**config.mk**
```make
export PLATFORM = ihp-sg13g2
export DESIGN_NAME = lcd_ctrl_seq_flat
export DESIGN_NICKNAME = d
export VERILOG_FILES = /design/src/rtl/lcd_ctrl_seq_if.sv /design/src/rtl/lcd_ctrl_seq.sv /design/src/flat_wrapper.sv
export SDC_FILE = /design/constraint.sdc
export NUM_CORES = 1
export LEC_CHECK = 0
export BUFFER_PORTS_ARGS = -buffer_cell sg13g2_buf_2
export CAP_MARGIN = 20
export CORE_MARGIN = 20
export CORE_UTILIZATION = 49
export CTS_BUF_LIST = sg13g2_buf_8
export DETAILED_ROUTE_END_ITERATION = 7
export GPL_TIMING_DRIVEN = 0
export PLACE_DENSITY = 0.76
export SYNTH_ARGS = -nofsm -noshare
export SYNTH_HDL_FRONTEND = slang
export SYNTH_SLANG_ARGS = --single-unit
```
**constraint.sdc**
```tcl
create_clock -name clk -period 1.15 [get_ports clk]
set_input_delay 0.115 -clock clk [delete_from_list [all_inputs] [get_ports clk]]
set_output_delay 0.115 -clock clk [all_outputs]
set_load 0.01 [all_outputs]
```
**src/rtl/lcd_ctrl_seq_if.sv**
```systemverilog
// Command/strobe bundle between the LCD sequencer (master) and the
// command source, IROM/IRB memories and image datapath (slave).
interface lcd_ctrl_seq_if #(
  parameter int ADDR_W = 6
);
  logic [2:0]        cmd;
  logic              cmd_valid;
  logic              busy;
  logic              done;
  logic              IROM_EN;
  logic              IRB_RW;
  logic [ADDR_W-1:0] ADDR;
  logic              img_we;
  logic [ADDR_W-1:0] img_addr;
  logic              op_go;
  logic [2:0]        op_cmd;
  logic              op_ack;
  logic              wb_en;
  logic [ADDR_W-1:0] wb_addr;
  logic              err;

  modport master (
    input  cmd, cmd_valid, op_ack,
    output busy, done, IROM_EN, IRB_RW, ADDR, img_we, img_addr,
           op_go, op_cmd, wb_en, wb_addr, err
  );

  modport slave (
    output cmd, cmd_valid, op_ack,
    input  busy, done, IROM_EN, IRB_RW, ADDR, img_we, img_addr,
           op_go, op_cmd, wb_en, wb_addr, err
  );
endinterface

```
**src/rtl/lcd_ctrl_seq.sv**
```systemverilog
// LCD image controller sequencer: IROM load, op dispatch, IRB writeback.
// Define LCD_SEQ_OP_TIMEOUT_EN to abort ops that never see op_ack.
//   state     | meaning
//   LOAD_RD   | IROM read, ADDR 0..N_WORDS-1 (first cycle after reset is setup)
//   LOAD_TAIL | capture of the last IROM byte
//   IDLE      | waiting for a command, busy=0
//   OP        | datapath operation in flight, waiting for op_ack
//   WRITE     | IRB write, ADDR 0..N_WORDS-1
//   FIN       | done pulse
module lcd_ctrl_seq #(
  parameter int ADDR_W  = 6,
  parameter int N_WORDS = 64
`ifdef LCD_SEQ_OP_TIMEOUT_EN
  , parameter int OP_TIMEOUT = 16
`endif
) (
  input  logic           clk,
  input  logic           reset,
  lcd_ctrl_seq_if.master bus
);

  typedef enum logic [2:0] {LOAD_RD, LOAD_TAIL, IDLE, OP, WRITE, FIN} state_t;

  localparam logic [ADDR_W-1:0] LAST_ADDR = ADDR_W'(N_WORDS - 1);

  state_t            state_q;
  logic              busy_q, done_q, irom_en_q, irb_rw_q, img_we_q, op_go_q, wb_en_q;
  logic [ADDR_W-1:0] addr_q, img_addr_q, addr_d;
  logic [2:0]        op_cmd_q;

`ifdef LCD_SEQ_OP_TIMEOUT_EN
  localparam int TMR_W = $clog2(OP_TIMEOUT + 1);
  logic [TMR_W-1:0] tmr_q;
  logic             err_q;
`endif

  assign addr_d = addr_q + ADDR_W'(1);

  always_ff @(posedge clk or negedge reset) begin
    if (!reset) begin
      state_q    <= LOAD_RD;
      busy_q     <= 1'b1;
      done_q     <= 1'b0;
      irom_en_q  <= 1'b1;
      irb_rw_q   <= 1'b1;
      addr_q     <= '0;
      img_we_q   <= 1'b0;
      img_addr_q <= '0;
      op_go_q    <= 1'b0;
      op_cmd_q   <= '0;
      wb_en_q    <= 1'b0;
`ifdef LCD_SEQ_OP_TIMEOUT_EN
      tmr_q      <= '0;
      err_q      <= 1'b0;
`endif
    end else begin
      done_q   <= 1'b0;
      op_go_q  <= 1'b0;
      img_we_q <= 1'b0;
`ifdef LCD_SEQ_OP_TIMEOUT_EN
      err_q    <= 1'b0;
`endif
      case (state_q)
        LOAD_RD: begin
          // IROM_EN still high means this is the setup edge right after reset
          if (irom_en_q) begin
            irom_en_q <= 1'b0;
            addr_q    <= '0;
          end else begin
            img_we_q   <= 1'b1;
            img_addr_q <= addr_q;
            if (addr_q == LAST_ADDR) begin
              state_q   <= LOAD_TAIL;
              irom_en_q <= 1'b1;
              addr_q    <= '0;
            end else begin
              addr_q <= addr_d;
            end
          end
        end
        LOAD_TAIL: begin
          state_q    <= IDLE;
          busy_q     <= 1'b0;
          img_addr_q <= '0;
        end
        IDLE: begin
          if (bus.cmd_valid && !busy_q) begin
            busy_q <= 1'b1;
            if (bus.cmd == 3'd0) begin
              state_q  <= WRITE;
              irb_rw_q <= 1'b0;
              wb_en_q  <= 1'b1;
              addr_q   <= '0;
            end else begin
              state_q  <= OP;
              op_cmd_q <= bus.cmd;
              op_go_q  <= 1'b1;
`ifdef LCD_SEQ_OP_TIMEOUT_EN
              tmr_q    <= TMR_W'(OP_TIMEOUT - 1);
`endif
            end
          end
        end
        OP: begin
          if (bus.op_ack) begin
            state_q <= IDLE;
            busy_q  <= 1'b0;
          end
`ifdef LCD_SEQ_OP_TIMEOUT_EN
          else if (tmr_q == '0) begin
            state_q <= IDLE;
            busy_q  <= 1'b0;
            err_q   <= 1'b1;
          end else begin
            tmr_q <= tmr_q - TMR_W'(1);
          end
`endif
        end
        WRITE: begin
          if (addr_q == LAST_ADDR) begin
            state_q  <= FIN;
            irb_rw_q <= 1'b1;
            wb_en_q  <= 1'b0;
            done_q   <= 1'b1;
            addr_q   <= '0;
          end else begin
            addr_q <= addr_d;
          end
        end
        FIN: begin
          state_q <= IDLE;
          busy_q  <= 1'b0;
        end
        default: begin
          state_q   <= LOAD_RD;
          busy_q    <= 1'b1;
          irom_en_q <= 1'b1;
          irb_rw_q  <= 1'b1;
          wb_en_q   <= 1'b0;
          addr_q    <= '0;
        end
      endcase
    end
  end

  assign bus.busy     = busy_q;
  assign bus.done     = done_q;
  assign bus.IROM_EN  = irom_en_q;
  assign bus.IRB_RW   = irb_rw_q;
  assign bus.ADDR     = addr_q;
  assign bus.img_we   = img_we_q;
  assign bus.img_addr = img_addr_q;
  assign bus.op_go    = op_go_q;
  assign bus.op_cmd   = op_cmd_q;
  assign bus.wb_en    = wb_en_q;
  assign bus.wb_addr  = addr_q;
`ifdef LCD_SEQ_OP_TIMEOUT_EN
  assign bus.err      = err_q;
`else
  assign bus.err      = 1'b0;
`endif

endmodule

```
**src/flat_wrapper.sv**
```systemverilog
// flat-port wrapper written by rule: the top's interface ports become plain ports
module lcd_ctrl_seq_flat 
#(
  parameter int ADDR_W  = 6,
  parameter int N_WORDS = 64

)
  (clk, reset, bus_cmd, bus_cmd_valid, bus_op_ack, bus_busy, bus_done, bus_IROM_EN, bus_IRB_RW, bus_ADDR, bus_img_we, bus_img_addr, bus_op_go, bus_op_cmd, bus_wb_en, bus_wb_addr, bus_err);
  lcd_ctrl_seq_if #(.ADDR_W(ADDR_W)) bus_i ();
  input  logic clk;
  input  logic reset;
  input wire logic [$bits(bus_i.cmd)-1:0] bus_cmd;
  input wire logic [$bits(bus_i.cmd_valid)-1:0] bus_cmd_valid;
  input wire logic [$bits(bus_i.op_ack)-1:0] bus_op_ack;
  output wire logic [$bits(bus_i.busy)-1:0] bus_busy;
  output wire logic [$bits(bus_i.done)-1:0] bus_done;
  output wire logic [$bits(bus_i.IROM_EN)-1:0] bus_IROM_EN;
  output wire logic [$bits(bus_i.IRB_RW)-1:0] bus_IRB_RW;
  output wire logic [$bits(bus_i.ADDR)-1:0] bus_ADDR;
  output wire logic [$bits(bus_i.img_we)-1:0] bus_img_we;
  output wire logic [$bits(bus_i.img_addr)-1:0] bus_img_addr;
  output wire logic [$bits(bus_i.op_go)-1:0] bus_op_go;
  output wire logic [$bits(bus_i.op_cmd)-1:0] bus_op_cmd;
  output wire logic [$bits(bus_i.wb_en)-1:0] bus_wb_en;
  output wire logic [$bits(bus_i.wb_addr)-1:0] bus_wb_addr;
  output wire logic [$bits(bus_i.err)-1:0] bus_err;
  assign bus_i.cmd = bus_cmd;
  assign bus_i.cmd_valid = bus_cmd_valid;
  assign bus_i.op_ack = bus_op_ack;
  assign bus_busy = bus_i.busy;
  assign bus_done = bus_i.done;
  assign bus_IROM_EN = bus_i.IROM_EN;
  assign bus_IRB_RW = bus_i.IRB_RW;
  assign bus_ADDR = bus_i.ADDR;
  assign bus_img_we = bus_i.img_we;
  assign bus_img_addr = bus_i.img_addr;
  assign bus_op_go = bus_i.op_go;
  assign bus_op_cmd = bus_i.op_cmd;
  assign bus_wb_en = bus_i.wb_en;
  assign bus_wb_addr = bus_i.wb_addr;
  assign bus_err = bus_i.err;
  lcd_ctrl_seq #(.ADDR_W(ADDR_W), .N_WORDS(N_WORDS)) u_core (.clk(clk), .reset(reset), .bus(bus_i));
endmodule
```
==> metrics, run 1 <==
Worst VDD drop ~0.0031 V; Netlist Area Pre-Place between 2000 and 2500 um2; final setup vio count 0; Post-Syn Nets roughly 140; max-fanout violation count 0; GP Congestion about 0.54; Clock Tree Buf Depth 2; Port-buffer cells 34; total congestion overflow 0; Post-Syn Area per Cell ~17 um2; RSZ-0062 raised after global routing false; H-tree depth 2; Area growth syn-to-layout 23.5%; Top FF cell, synth dfrbpq_1; core area 4320 um2; DR vias between 1,000 and 1,500; DIE AREA about 12,000 um2; RR Startpoint u_core.state_q[1]; worst setup margin 0.0790 ns; Max-slew headroom about nine tenths; max cap viols 0; Pleak 0.111 uW; skew final approximately 0.0026 ns; worst hold start bus_cmd[2]; commonest non-fill, non-tap cell in the layout buf_2; # DRC 0; Clock Sinks 25; R2R Path End u_core.state_q[0]; tap cells 0; Synth cell types 26; first-pass iteration count of the detailed router 4; worst hold slack approximately 0.18 ns; share of cells above drive strength 1 28.0%; post-layout min period about 1.1 ns; clock tree from TritonCTS done; fmax 0.934 GHz; Worst Hold Class input port to flop; largest net degree at the start of global routing 9; Syn Inst Count between 100 and 150; worst-margin pin slew approximately 0.24 ns; CTS buffer count 5; first-pass GRT wire length 7110 um; Slew Viols, Final 0; arrival time worst endpoint 1.09 ns; CP Data Required Time 1.17 ns; status finished, final reports clean; number of global-route vias before repair 1,129; hold buffers post-CTS 0; Final Cycle Share about 93%; die height ~110 um; Setup Crit Path Kind flop to flop; Final #Nets roughly 190; sequential fraction of the synthesis area around 55%; vias per cell just under 6; utilization after layout roughly 64%; 1st-iter DRT viols 84; Worst Reg-to-Reg Cells 7; CP Capture Type flop; clk root buf buf_8; DP HPWL between 3000 and 4000 um; Synthesis Warnings 1; initial antenna violation count 0; # IOs 36; most frequent cells in the layout buf_2 (38), dfrbpq_1 (25), nand2_1 (17); Seq cells post-synth 25; Initial Util 51.9%; Die Width 108 um; WL final 4570 um; Routed Antenna Nets 0; Crit Path Max Fanout 8; Setup WS pre-CTS -0.0198 ns; n_diodes 0; r2r setup slk between 0.07 and 0.08 ns; Tot GR Track Use under 10%; Clk Latency, worst-skew pair 0.14 ns; clock-pin slew on the worst setup and hold paths around 0.030 ns; Final Hold Fails 0; Setup crit start kind flop; WHS Path Cells 2; PwrDens ~600 nW/um2; Routed wire per std cell between 20 and 25 um; Rows 17; Hold Path Sink u_core.bus.op_cmd[2]
layer usage:
layer | up-vias | global-route usage, % | share of wire [%] | wire [um]
Metal1 | 579 | - | - | -
Metal2 | 490 | 15.7 | 55 | 2530
Metal3 | 29 | 8.26 | 41 | 1860
Metal4 | 0 | 0.129 | 4.0 | 181
Metal5 | - | 0 | 0 | 0
report_power, final:
part           switching [uW]  internal [uW]
Sequential                  0           1130
Clock                     211            329
Combinational            17.1           8.91
Total                     228           1460
synthesized netlist by cell type, drive strengths merged (3+ instances only):
master  instances  area [um2]
buf            12         122
mux2            4        72.6
inv            14        81.6
o21ai          11        99.8
a22oi          13         141
nor2           11        79.8
dfrbpq         25        1220
nand2          17         123
nor3            5        52.6
nor4            3        43.5
a21oi           6        54.4
critical path, cell delays in order (launching register included):
cell	delay, ns
dfrbpq_1	0.20
buf_8	0.08
buf_2	0.12
nand3_1	0.12
nor4_2	0.13
buf_2	0.13
buf_1	0.10
nand2b_1	0.07
kinds of logic after synthesis:
logic type | after synthesis | share of synthesized area [%]
and+or+nand+nor | 46 | 18.4
AOI/OAI and AO/OA | 32 | 14.4
buffers and inverters | 26 | 9.06
DFF | 25 | 54.6
muxes | 4 | 3.24
other | 1 | 0.324
what timing repair did:
item | 4_1_cts | 5_1_grt
setup endpoints to repair | 7 | 10
pin swaps | 1 | 1
resized for setup | 1 | 2
setup buffers | 2 | 0
stage by stage:
step	total power (uW)	area [um2]	setup TNS (ns)	instances
4_1_cts	1700	2760	0	186
2_1_floorplan	1140	2240	0	134
5_1_grt	1740	2770	0	186
3_3_place_gp	1160	2550	0	168
3_5_place_dp	1160	2610	-0.0567	176
6_report	1690	2770	0	186
flip-flops by register name (all words and copies together), names as in the netlist:
signal and cells:
u_core.bus.ADDR 6, u_core.bus.busy 1, u_core.bus.op_go 1, u_core.state_q 3
u_core.bus.IRB_RW 1, u_core.bus.done 1, u_core.bus.IROM_EN 1, u_core.bus.wb_en 1
u_core.bus.img_we 1, u_core.bus.op_cmd 3, u_core.bus.img_addr 6
area by class of cell:
cell class | instances | area, um2
plain buffers | 12 | 122
clock buffers | 5 | 118
clock inverters | 3 | 16.3
fillers | 241 | 1550
inverters | 14 | 81.6
multi-input cells | 82 | 815
flip-flops and latches | 25 | 1220
tie cells | 1 | 7.26
repair buffers | 44 | 386
worst max path at each step:
| stage | end | slack (ns) | from |
|---|---|---|---|
| 2_1_floorplan | u_core.bus.IRB_RW | 0.22 | u_core.bus.ADDR[0] |
| 3_3_place_gp | u_core.bus.IRB_RW | 0.12 | u_core.bus.ADDR[0] |
| 3_5_place_dp | u_core.bus.ADDR[1] | -0.02 | u_core.state_q[1] |
| 4_1_cts | u_core.bus.ADDR[2] | 0.008 | u_core.state_q[1] |
| 5_1_grt | u_core.bus.IRB_RW | 0.008 | u_core.bus.ADDR[0] |
| 6_report | u_core.state_q[0] | 0.08 | u_core.state_q[1] |
No activity file was read; power rests on OpenSTA's default activity.
==> run 2, diff against run 1 <==
--- a/config.mk
+++ b/config.mk
@@ -7,12 +7,14 @@
 export LEC_CHECK = 0
 export BUFFER_PORTS_ARGS = -buffer_cell sg13g2_buf_2
 export CAP_MARGIN = 20
-export CORE_MARGIN = 20
-export CORE_UTILIZATION = 49
+export CELL_PAD_IN_SITES_DETAIL_PLACEMENT = 1
+export CELL_PAD_IN_SITES_GLOBAL_PLACEMENT = 1
+export CORE_MARGIN = 24
+export CORE_UTILIZATION = 42
 export CTS_BUF_LIST = sg13g2_buf_8
 export DETAILED_ROUTE_END_ITERATION = 7
 export GPL_TIMING_DRIVEN = 0
-export PLACE_DENSITY = 0.76
+export PLACE_DENSITY_LB_ADDON = 0.1
 export SYNTH_ARGS = -nofsm -noshare
 export SYNTH_HDL_FRONTEND = slang
 export SYNTH_SLANG_ARGS = --single-unit
==> run 2 against run 1 <==
  * Via count rose by 2.6%
  * Critical endpoint is now u_core.bus.op_cmd[0]
  * Largest cell class unchanged
  * Clock skew rose by 0.00080 ns
  * First-iteration DRC count fell by 27%
  * Non-clock buffer count rose by 1
  * Register-to-register slack barely moved
  * Combinational power rose by 7%
  * Flip-flop and latch count did not move
  * Critical path type unchanged
  * Wire length rose by 11%
  * Critical path depth fell by 1
  * Cell area rose by 0.46%
  * Largest power group unchanged
  * Sequential share of layout area fell by 0.20 points
==> metrics, run 2 (same netlist as run 1, synthesis figures left out) <==
status finished, final reports clean (unchanged); Setup TNS 0 ns (unchanged); P_int 1470 uW (was 1460 uW); fmax 0.931 GHz (was 0.934 GHz); 1st-iter DRT viols 61 (was 84); CP Capture Type flop (unchanged); DIE AREA 14,700 um2 (was 11,600 um2); clk root buf buf_8 (unchanged); Rows 18 (was 17); total power 1700 uW (was 1690 uW); fill count 343 (was 241); Final #Nets 193 (was 192); CP startpoint u_core.state_q[1] (unchanged); sw power 236 uW (was 228 uW); Tot GR Track Use 4.94% (was 5.79%); DP HPWL 4040 um (was 3600 um); worst-margin pin slew 0.251 ns (was 0.235 ns); Initial Util 45.2% (was 51.9%); Crit Path Max Fanout 8 (unchanged); Clock Tree Buf Depth 2 (unchanged); Pleak 0.137 uW (was 0.111 uW); Setup Crit Path Kind flop to flop (unchanged); first-pass GRT wire length 7940 um (was 7110 um); commonest non-fill, non-tap cell in the layout buf_2 (unchanged); Slew Viols, Final 0 (unchanged); arrival time worst endpoint 1.10 ns (was 1.09 ns); clock-pin slew on the worst setup and hold paths 0.03 ns (about the same); most frequent cells in the layout buf_2 (37), dfrbpq_1 (25), buf_1 (17), nand2_1 (17), inv_1 (16) (was buf_2 (38), dfrbpq_1 (25), nand2_1 (17)); Die Width 121 um (was 108 um); WL final 5060 um (was 4570 um); Final Cycle Share 93.4% (was 93.1%); Register Area 1220 um2 (unchanged); sw frac 13.9% (was 13.5%); vias per cell 6.02 (was 5.90); dpl cells 177 (was 176); CTS buffer count 5 (unchanged); Final Hold Fails 0 (unchanged); Hold Path Sink u_core.bus.op_cmd[2] (unchanged); n_diodes 0 (unchanged); Port-buffer cells 34 (unchanged); RR Startpoint u_core.state_q[1] (unchanged); worst hold start bus_cmd[2] (unchanged); skew final 0.00342 ns (was 0.00262 ns); total congestion overflow 0 (unchanged); # DRC 0 (unchanged); RSZ-0062 raised after global routing false (unchanged); tap cells 0 (unchanged); first-pass iteration count of the detailed router 4 (unchanged); final std cells w/o fill 187 (was 186); clock power share 32.1% (was 31.9%); R2R Path End u_core.bus.op_cmd[0] (was u_core.state_q[0]); GP Congestion 0.515 (was 0.538); final setup vio count 0 (unchanged); Routed wire per std cell 27.0 um (was 24.6 um); Worst Hold Class input port to flop (unchanged); Worst Reg-to-Reg Cells 6 (was 7); share of cells above drive strength 1 27.8% (was 28.0%); max-fanout violation count 0 (unchanged); Max-slew headroom 90.0% (was 90.6%); r2r setup slk 0.08 ns (about the same); Flop pwr share 66.2% (was 66.6%); clock tree from TritonCTS done (unchanged); core area 4960 um2 (was 4320 um2); largest net degree at the start of global routing 9 (unchanged); Area growth syn-to-layout 24.1% (was 23.5%); PwrDens 611 nW/um2 (about the same); WHS Path Cells 2 (unchanged); multi-input logic area 815 um2 (unchanged); H-tree depth 2 (unchanged); Logic pwr share 1.6% (was 1.5%); worst hold slack 0.179 ns (about the same); max cap viols 0 (unchanged); number of global-route vias before repair 1,189 (was 1,129); die height 121 um (was 108 um); Clk Latency, worst-skew pair 0.14 ns (about the same); Routed Antenna Nets 0 (unchanged); DR vias 1,126 (was 1,098); CP Data Required Time 1.17 ns (about the same); Worst VDD drop 0.00833 V (was 0.00306 V); post-layout min period 1.07 ns (about the same); Setup crit start kind flop (unchanged); # IOs 36 (unchanged); Clock Sinks 25 (unchanged); initial antenna violation count 0 (unchanged)
==> run 2: worst max-delay path, cell delays in order, from the launching register on <==
cell and delay, ns:
dfrbpq_1 0.21, buf_8 0.09, buf_4 0.10, nand3_1 0.12
nor4_2 0.14, buf_2 0.13, mux2_1 0.16
==> run 2: area by class of cell <==
class                      count  area share [%]
clock buffer                   5            4.24
tie                            1           0.261
timing repair buffer          45            14.3
inverter                      14            2.93
sequential                    25            44.0
buffer                        12            4.37
multi-input combinational     82            29.3
clock inverter                 3           0.587
==> run 2: power groups by stage <==
stage	clock [uW]	combinational [uW]	sequential (uW)
finish	547	27.7	1130
global route	599	30.9	1130
CTS	562	28.0	1130
detailed placement	0	27.8	1140
global placement	0	23.0	1140
floorplan	0	3.26	1140
==> run 2: repair_timing <==
action	in CTS	in global routing
setup buffers	2	0
hold endpoints to repair	0	0
resized for setup	2	2
setup endpoints to repair	7	6
hold buffers	0	0
pin swaps	2	2
==> run 2: how the worst max path moves through the flow <==
stage,end,slack [ns],depth (start not counted)
final,u_core.bus.op_cmd[0],0.08,6
after global routing,u_core.bus.op_cmd[1],0.0004,6
after detailed placement,u_core.bus.op_cmd[0],-0.05,5
after global placement,u_core.bus.IRB_RW,0.11,4
after CTS,u_core.bus.op_cmd[1],0.04,6
after floorplan,u_core.bus.IRB_RW,0.22,4
==> run 2: stage by stage <==
step                utilization, %  worst slack (ns)  instance area [um2]
detailed placement            52.7           -0.0524                 2620
global placement              51.4             0.114                 2550
CTS                           55.8            0.0411                 2770
global route                  56.1          0.000439                 2780
floorplan                        -             0.220                 2240
finish                        56.1            0.0764                 2780
==> run 2: layer usage <==
metal | vias up | routed length, um | part of all wire, % | global-route usage, %
Metal1 | 583 | - | - | -
Metal2 | 533 | 2700 | 53 | 12.2
Metal3 | 10 | 2310 | 46 | 8.02
Metal4 | 0 | 41 | 0.81 | 0
Metal5 | - | 0 | 0 | 0
==> run 3, diff against run 2 <==
--- a/config.mk
+++ b/config.mk
@@ -14,6 +14,7 @@
 export CTS_BUF_LIST = sg13g2_buf_8
 export DETAILED_ROUTE_END_ITERATION = 7
 export GPL_TIMING_DRIVEN = 0
+export MAX_ROUTING_LAYER = Metal4
 export PLACE_DENSITY_LB_ADDON = 0.1
 export SYNTH_ARGS = -nofsm -noshare
 export SYNTH_HDL_FRONTEND = slang
==> run 3 against run 2 <==
  * Clock skew decreased by 0.00070 ns
  * Combinational power about the same
  * Die area is the same
  * Sequential power is essentially flat
  * Fmax fell by 0.14%
  * First-iteration DRC count up 80%
  * Worst setup slack got worse by 0.0015 ns
  * Via count stayed put
  * Critical path depth unchanged
  * Largest cell class unchanged
  * Flip-flop and latch count stayed put
  * Clock-buffer cell count stayed put
  * Cell area is the same
  * Critical endpoint unchanged
==> metrics, run 3 (same netlist as run 1, synthesis figures left out) <==
DR vias 1,126 (unchanged); Tot GR Track Use 6.89% (was 4.94%); most frequent cells in the layout buf_2 (37), dfrbpq_1 (25), buf_1 (17), nand2_1 (17), inv_1 (16) (unchanged); DP HPWL 4040 um (unchanged); vias per cell 6.02 (unchanged); CP Data Required Time 1.17 ns (about the same); busiest grt layer Metal2 (unchanged); total congestion overflow 0 (unchanged); RSZ-0062 raised after global routing false (unchanged); Register Area 1220 um2 (unchanged); post-layout min period 1.08 ns (was 1.07 ns); Clk Latency, worst-skew pair 0.14 ns (about the same); status finished, final reports clean (unchanged); Final Cycle Share 93.5% (was 93.4%); worst setup margin 0.0750 ns (was 0.0764 ns); 1st-iter DRT viols 110 (was 61); WL final 5070 um (was 5060 um); CP Capture Type flop (unchanged); largest net degree at the start of global routing 9 (unchanged); commonest non-fill, non-tap cell in the layout buf_2 (unchanged); Area growth syn-to-layout 24.1% (unchanged); Metal2 Usage GRT 12.3% (was 12.2%); fill count 343 (unchanged); GP Congestion 0.638 (was 0.515); Initial Util 45.2% (unchanged); CTS buffer count 5 (unchanged); Routed Antenna Nets 0 (unchanged); utilization after layout 56.1% (unchanged); die height 121 um (unchanged); DIE AREA 14,700 um2 (unchanged); worst-margin pin slew 0.250 ns (was 0.251 ns); Rows 18 (unchanged); initial antenna violation count 0 (unchanged); Setup crit start kind flop (unchanged); multi-input logic area 815 um2 (unchanged); n_diodes 0 (unchanged); clock-pin slew on the worst setup and hold paths 0.03 ns (about the same); H-tree depth 2 (unchanged); skew final 0.00272 ns (was 0.00342 ns); max cap viols 0 (unchanged); Metal3 Use GR 7.99% (was 8.02%); Crit Path Max Fanout 8 (unchanged); max-fanout violation count 0 (unchanged); share of cells above drive strength 1 27.8% (unchanged); Final Hold Fails 0 (unchanged); first-pass GRT wire length 7980 um (was 7940 um); first-pass iteration count of the detailed router 4 (unchanged); Clock Sinks 25 (unchanged); # IOs 36 (unchanged); worst hold slack 0.179 ns (about the same); GRT Metal4 Usage 0% (unchanged); Pleak 0.137 uW (unchanged); Final #Nets 193 (unchanged); Routed wire per std cell 27.1 um (was 27.0 um); arrival time worst endpoint 1.10 ns (about the same); Setup TNS 0 ns (unchanged); Setup WS pre-CTS -0.0524 ns (unchanged); final setup vio count 0 (unchanged); number of global-route vias before repair 1,193 (was 1,189); # DRC 0 (unchanged); Clock Tree Buf Depth 2 (unchanged); Setup Crit Path Kind flop to flop (unchanged); Worst VDD drop 0.00833 V (about the same); Port-buffer cells 34 (unchanged); clk root buf buf_8 (unchanged); clock tree from TritonCTS done (unchanged); tap cells 0 (unchanged); PwrDens 611 nW/um2 (about the same); core area 4960 um2 (unchanged); Worst Hold Class input port to flop (unchanged); Max-slew headroom 90.0% (about the same); Slew Viols, Final 0 (unchanged); Die Width 121 um (unchanged); fmax 0.930 GHz (was 0.931 GHz)
[run 3: cell counts in the layout (fill, tap and decap cells not counted)]
No cell type changed its count.
[run 3: where the power goes]
group	internal [uW]	switching (uW)
clock	329	218
combinational	9.45	18.0
sequential	1130	0
[run 3: stage by stage]
step / total power [uW] / cell area (um2) / instances
floorplan: 1140 / 2240 / 134
finish: 1700 / 2780 / 187
global route: 1760 / 2780 / 187
detailed placement: 1160 / 2620 / 177
global placement: 1160 / 2550 / 168
CTS: 1720 / 2770 / 187
[run 3: path summary, 6_finish.rpt]
path,startpoint,slack (ns),cells past startpoint,end
max in group asynchronous,reset,0.60,3,u_core.bus.IRB_RW
worst min register to register,u_core.bus.IRB_RW,0.29,2,u_core.bus.IRB_RW
worst max register to register,u_core.state_q[1],0.07,6,u_core.bus.op_cmd[0]
min in group asynchronous,reset,0.40,3,u_core.bus.op_cmd[1]
worst min-delay path,bus_cmd[2],0.18,2,u_core.bus.op_cmd[2]
worst max-delay path,u_core.state_q[1],0.07,6,u_core.bus.op_cmd[0]
[run 3: critical path, stage by stage (launching register included)]
cell,delay [ns]
dfrbpq_1,0.21
buf_8,0.09
buf_4,0.10
nand3_1,0.12
nor4_2,0.14
buf_2,0.13
mux2_1,0.16
[run 3: area by class of cell]
type                    count  area share [%]
flip-flops and latches     25            44.0
multi-input cells          82            29.3
repair buffers             45            14.3
plain buffers              12            4.37
clock buffers               5            4.24
inverters                  14            2.93
clock inverters             3           0.587
tie cells                   1           0.261
[run 3: timing repair]
| item | 4_1_cts | 5_1_grt |
|---|---|---|
| hold buffers | 0 | 0 |
| setup endpoints to repair | 7 | 6 |
| pin swaps | 2 | 2 |
| gates resized for setup | 2 | 2 |
| cloned | 0 | 0 |
| setup buffers | 2 | 0 |
[run 3: per-layer routing]
metal	wire (um)	vias to the layer above
Metal1	-	583
Metal2	2720	531
Metal3	2300	12
Metal4	46	0
Metal5	0	-
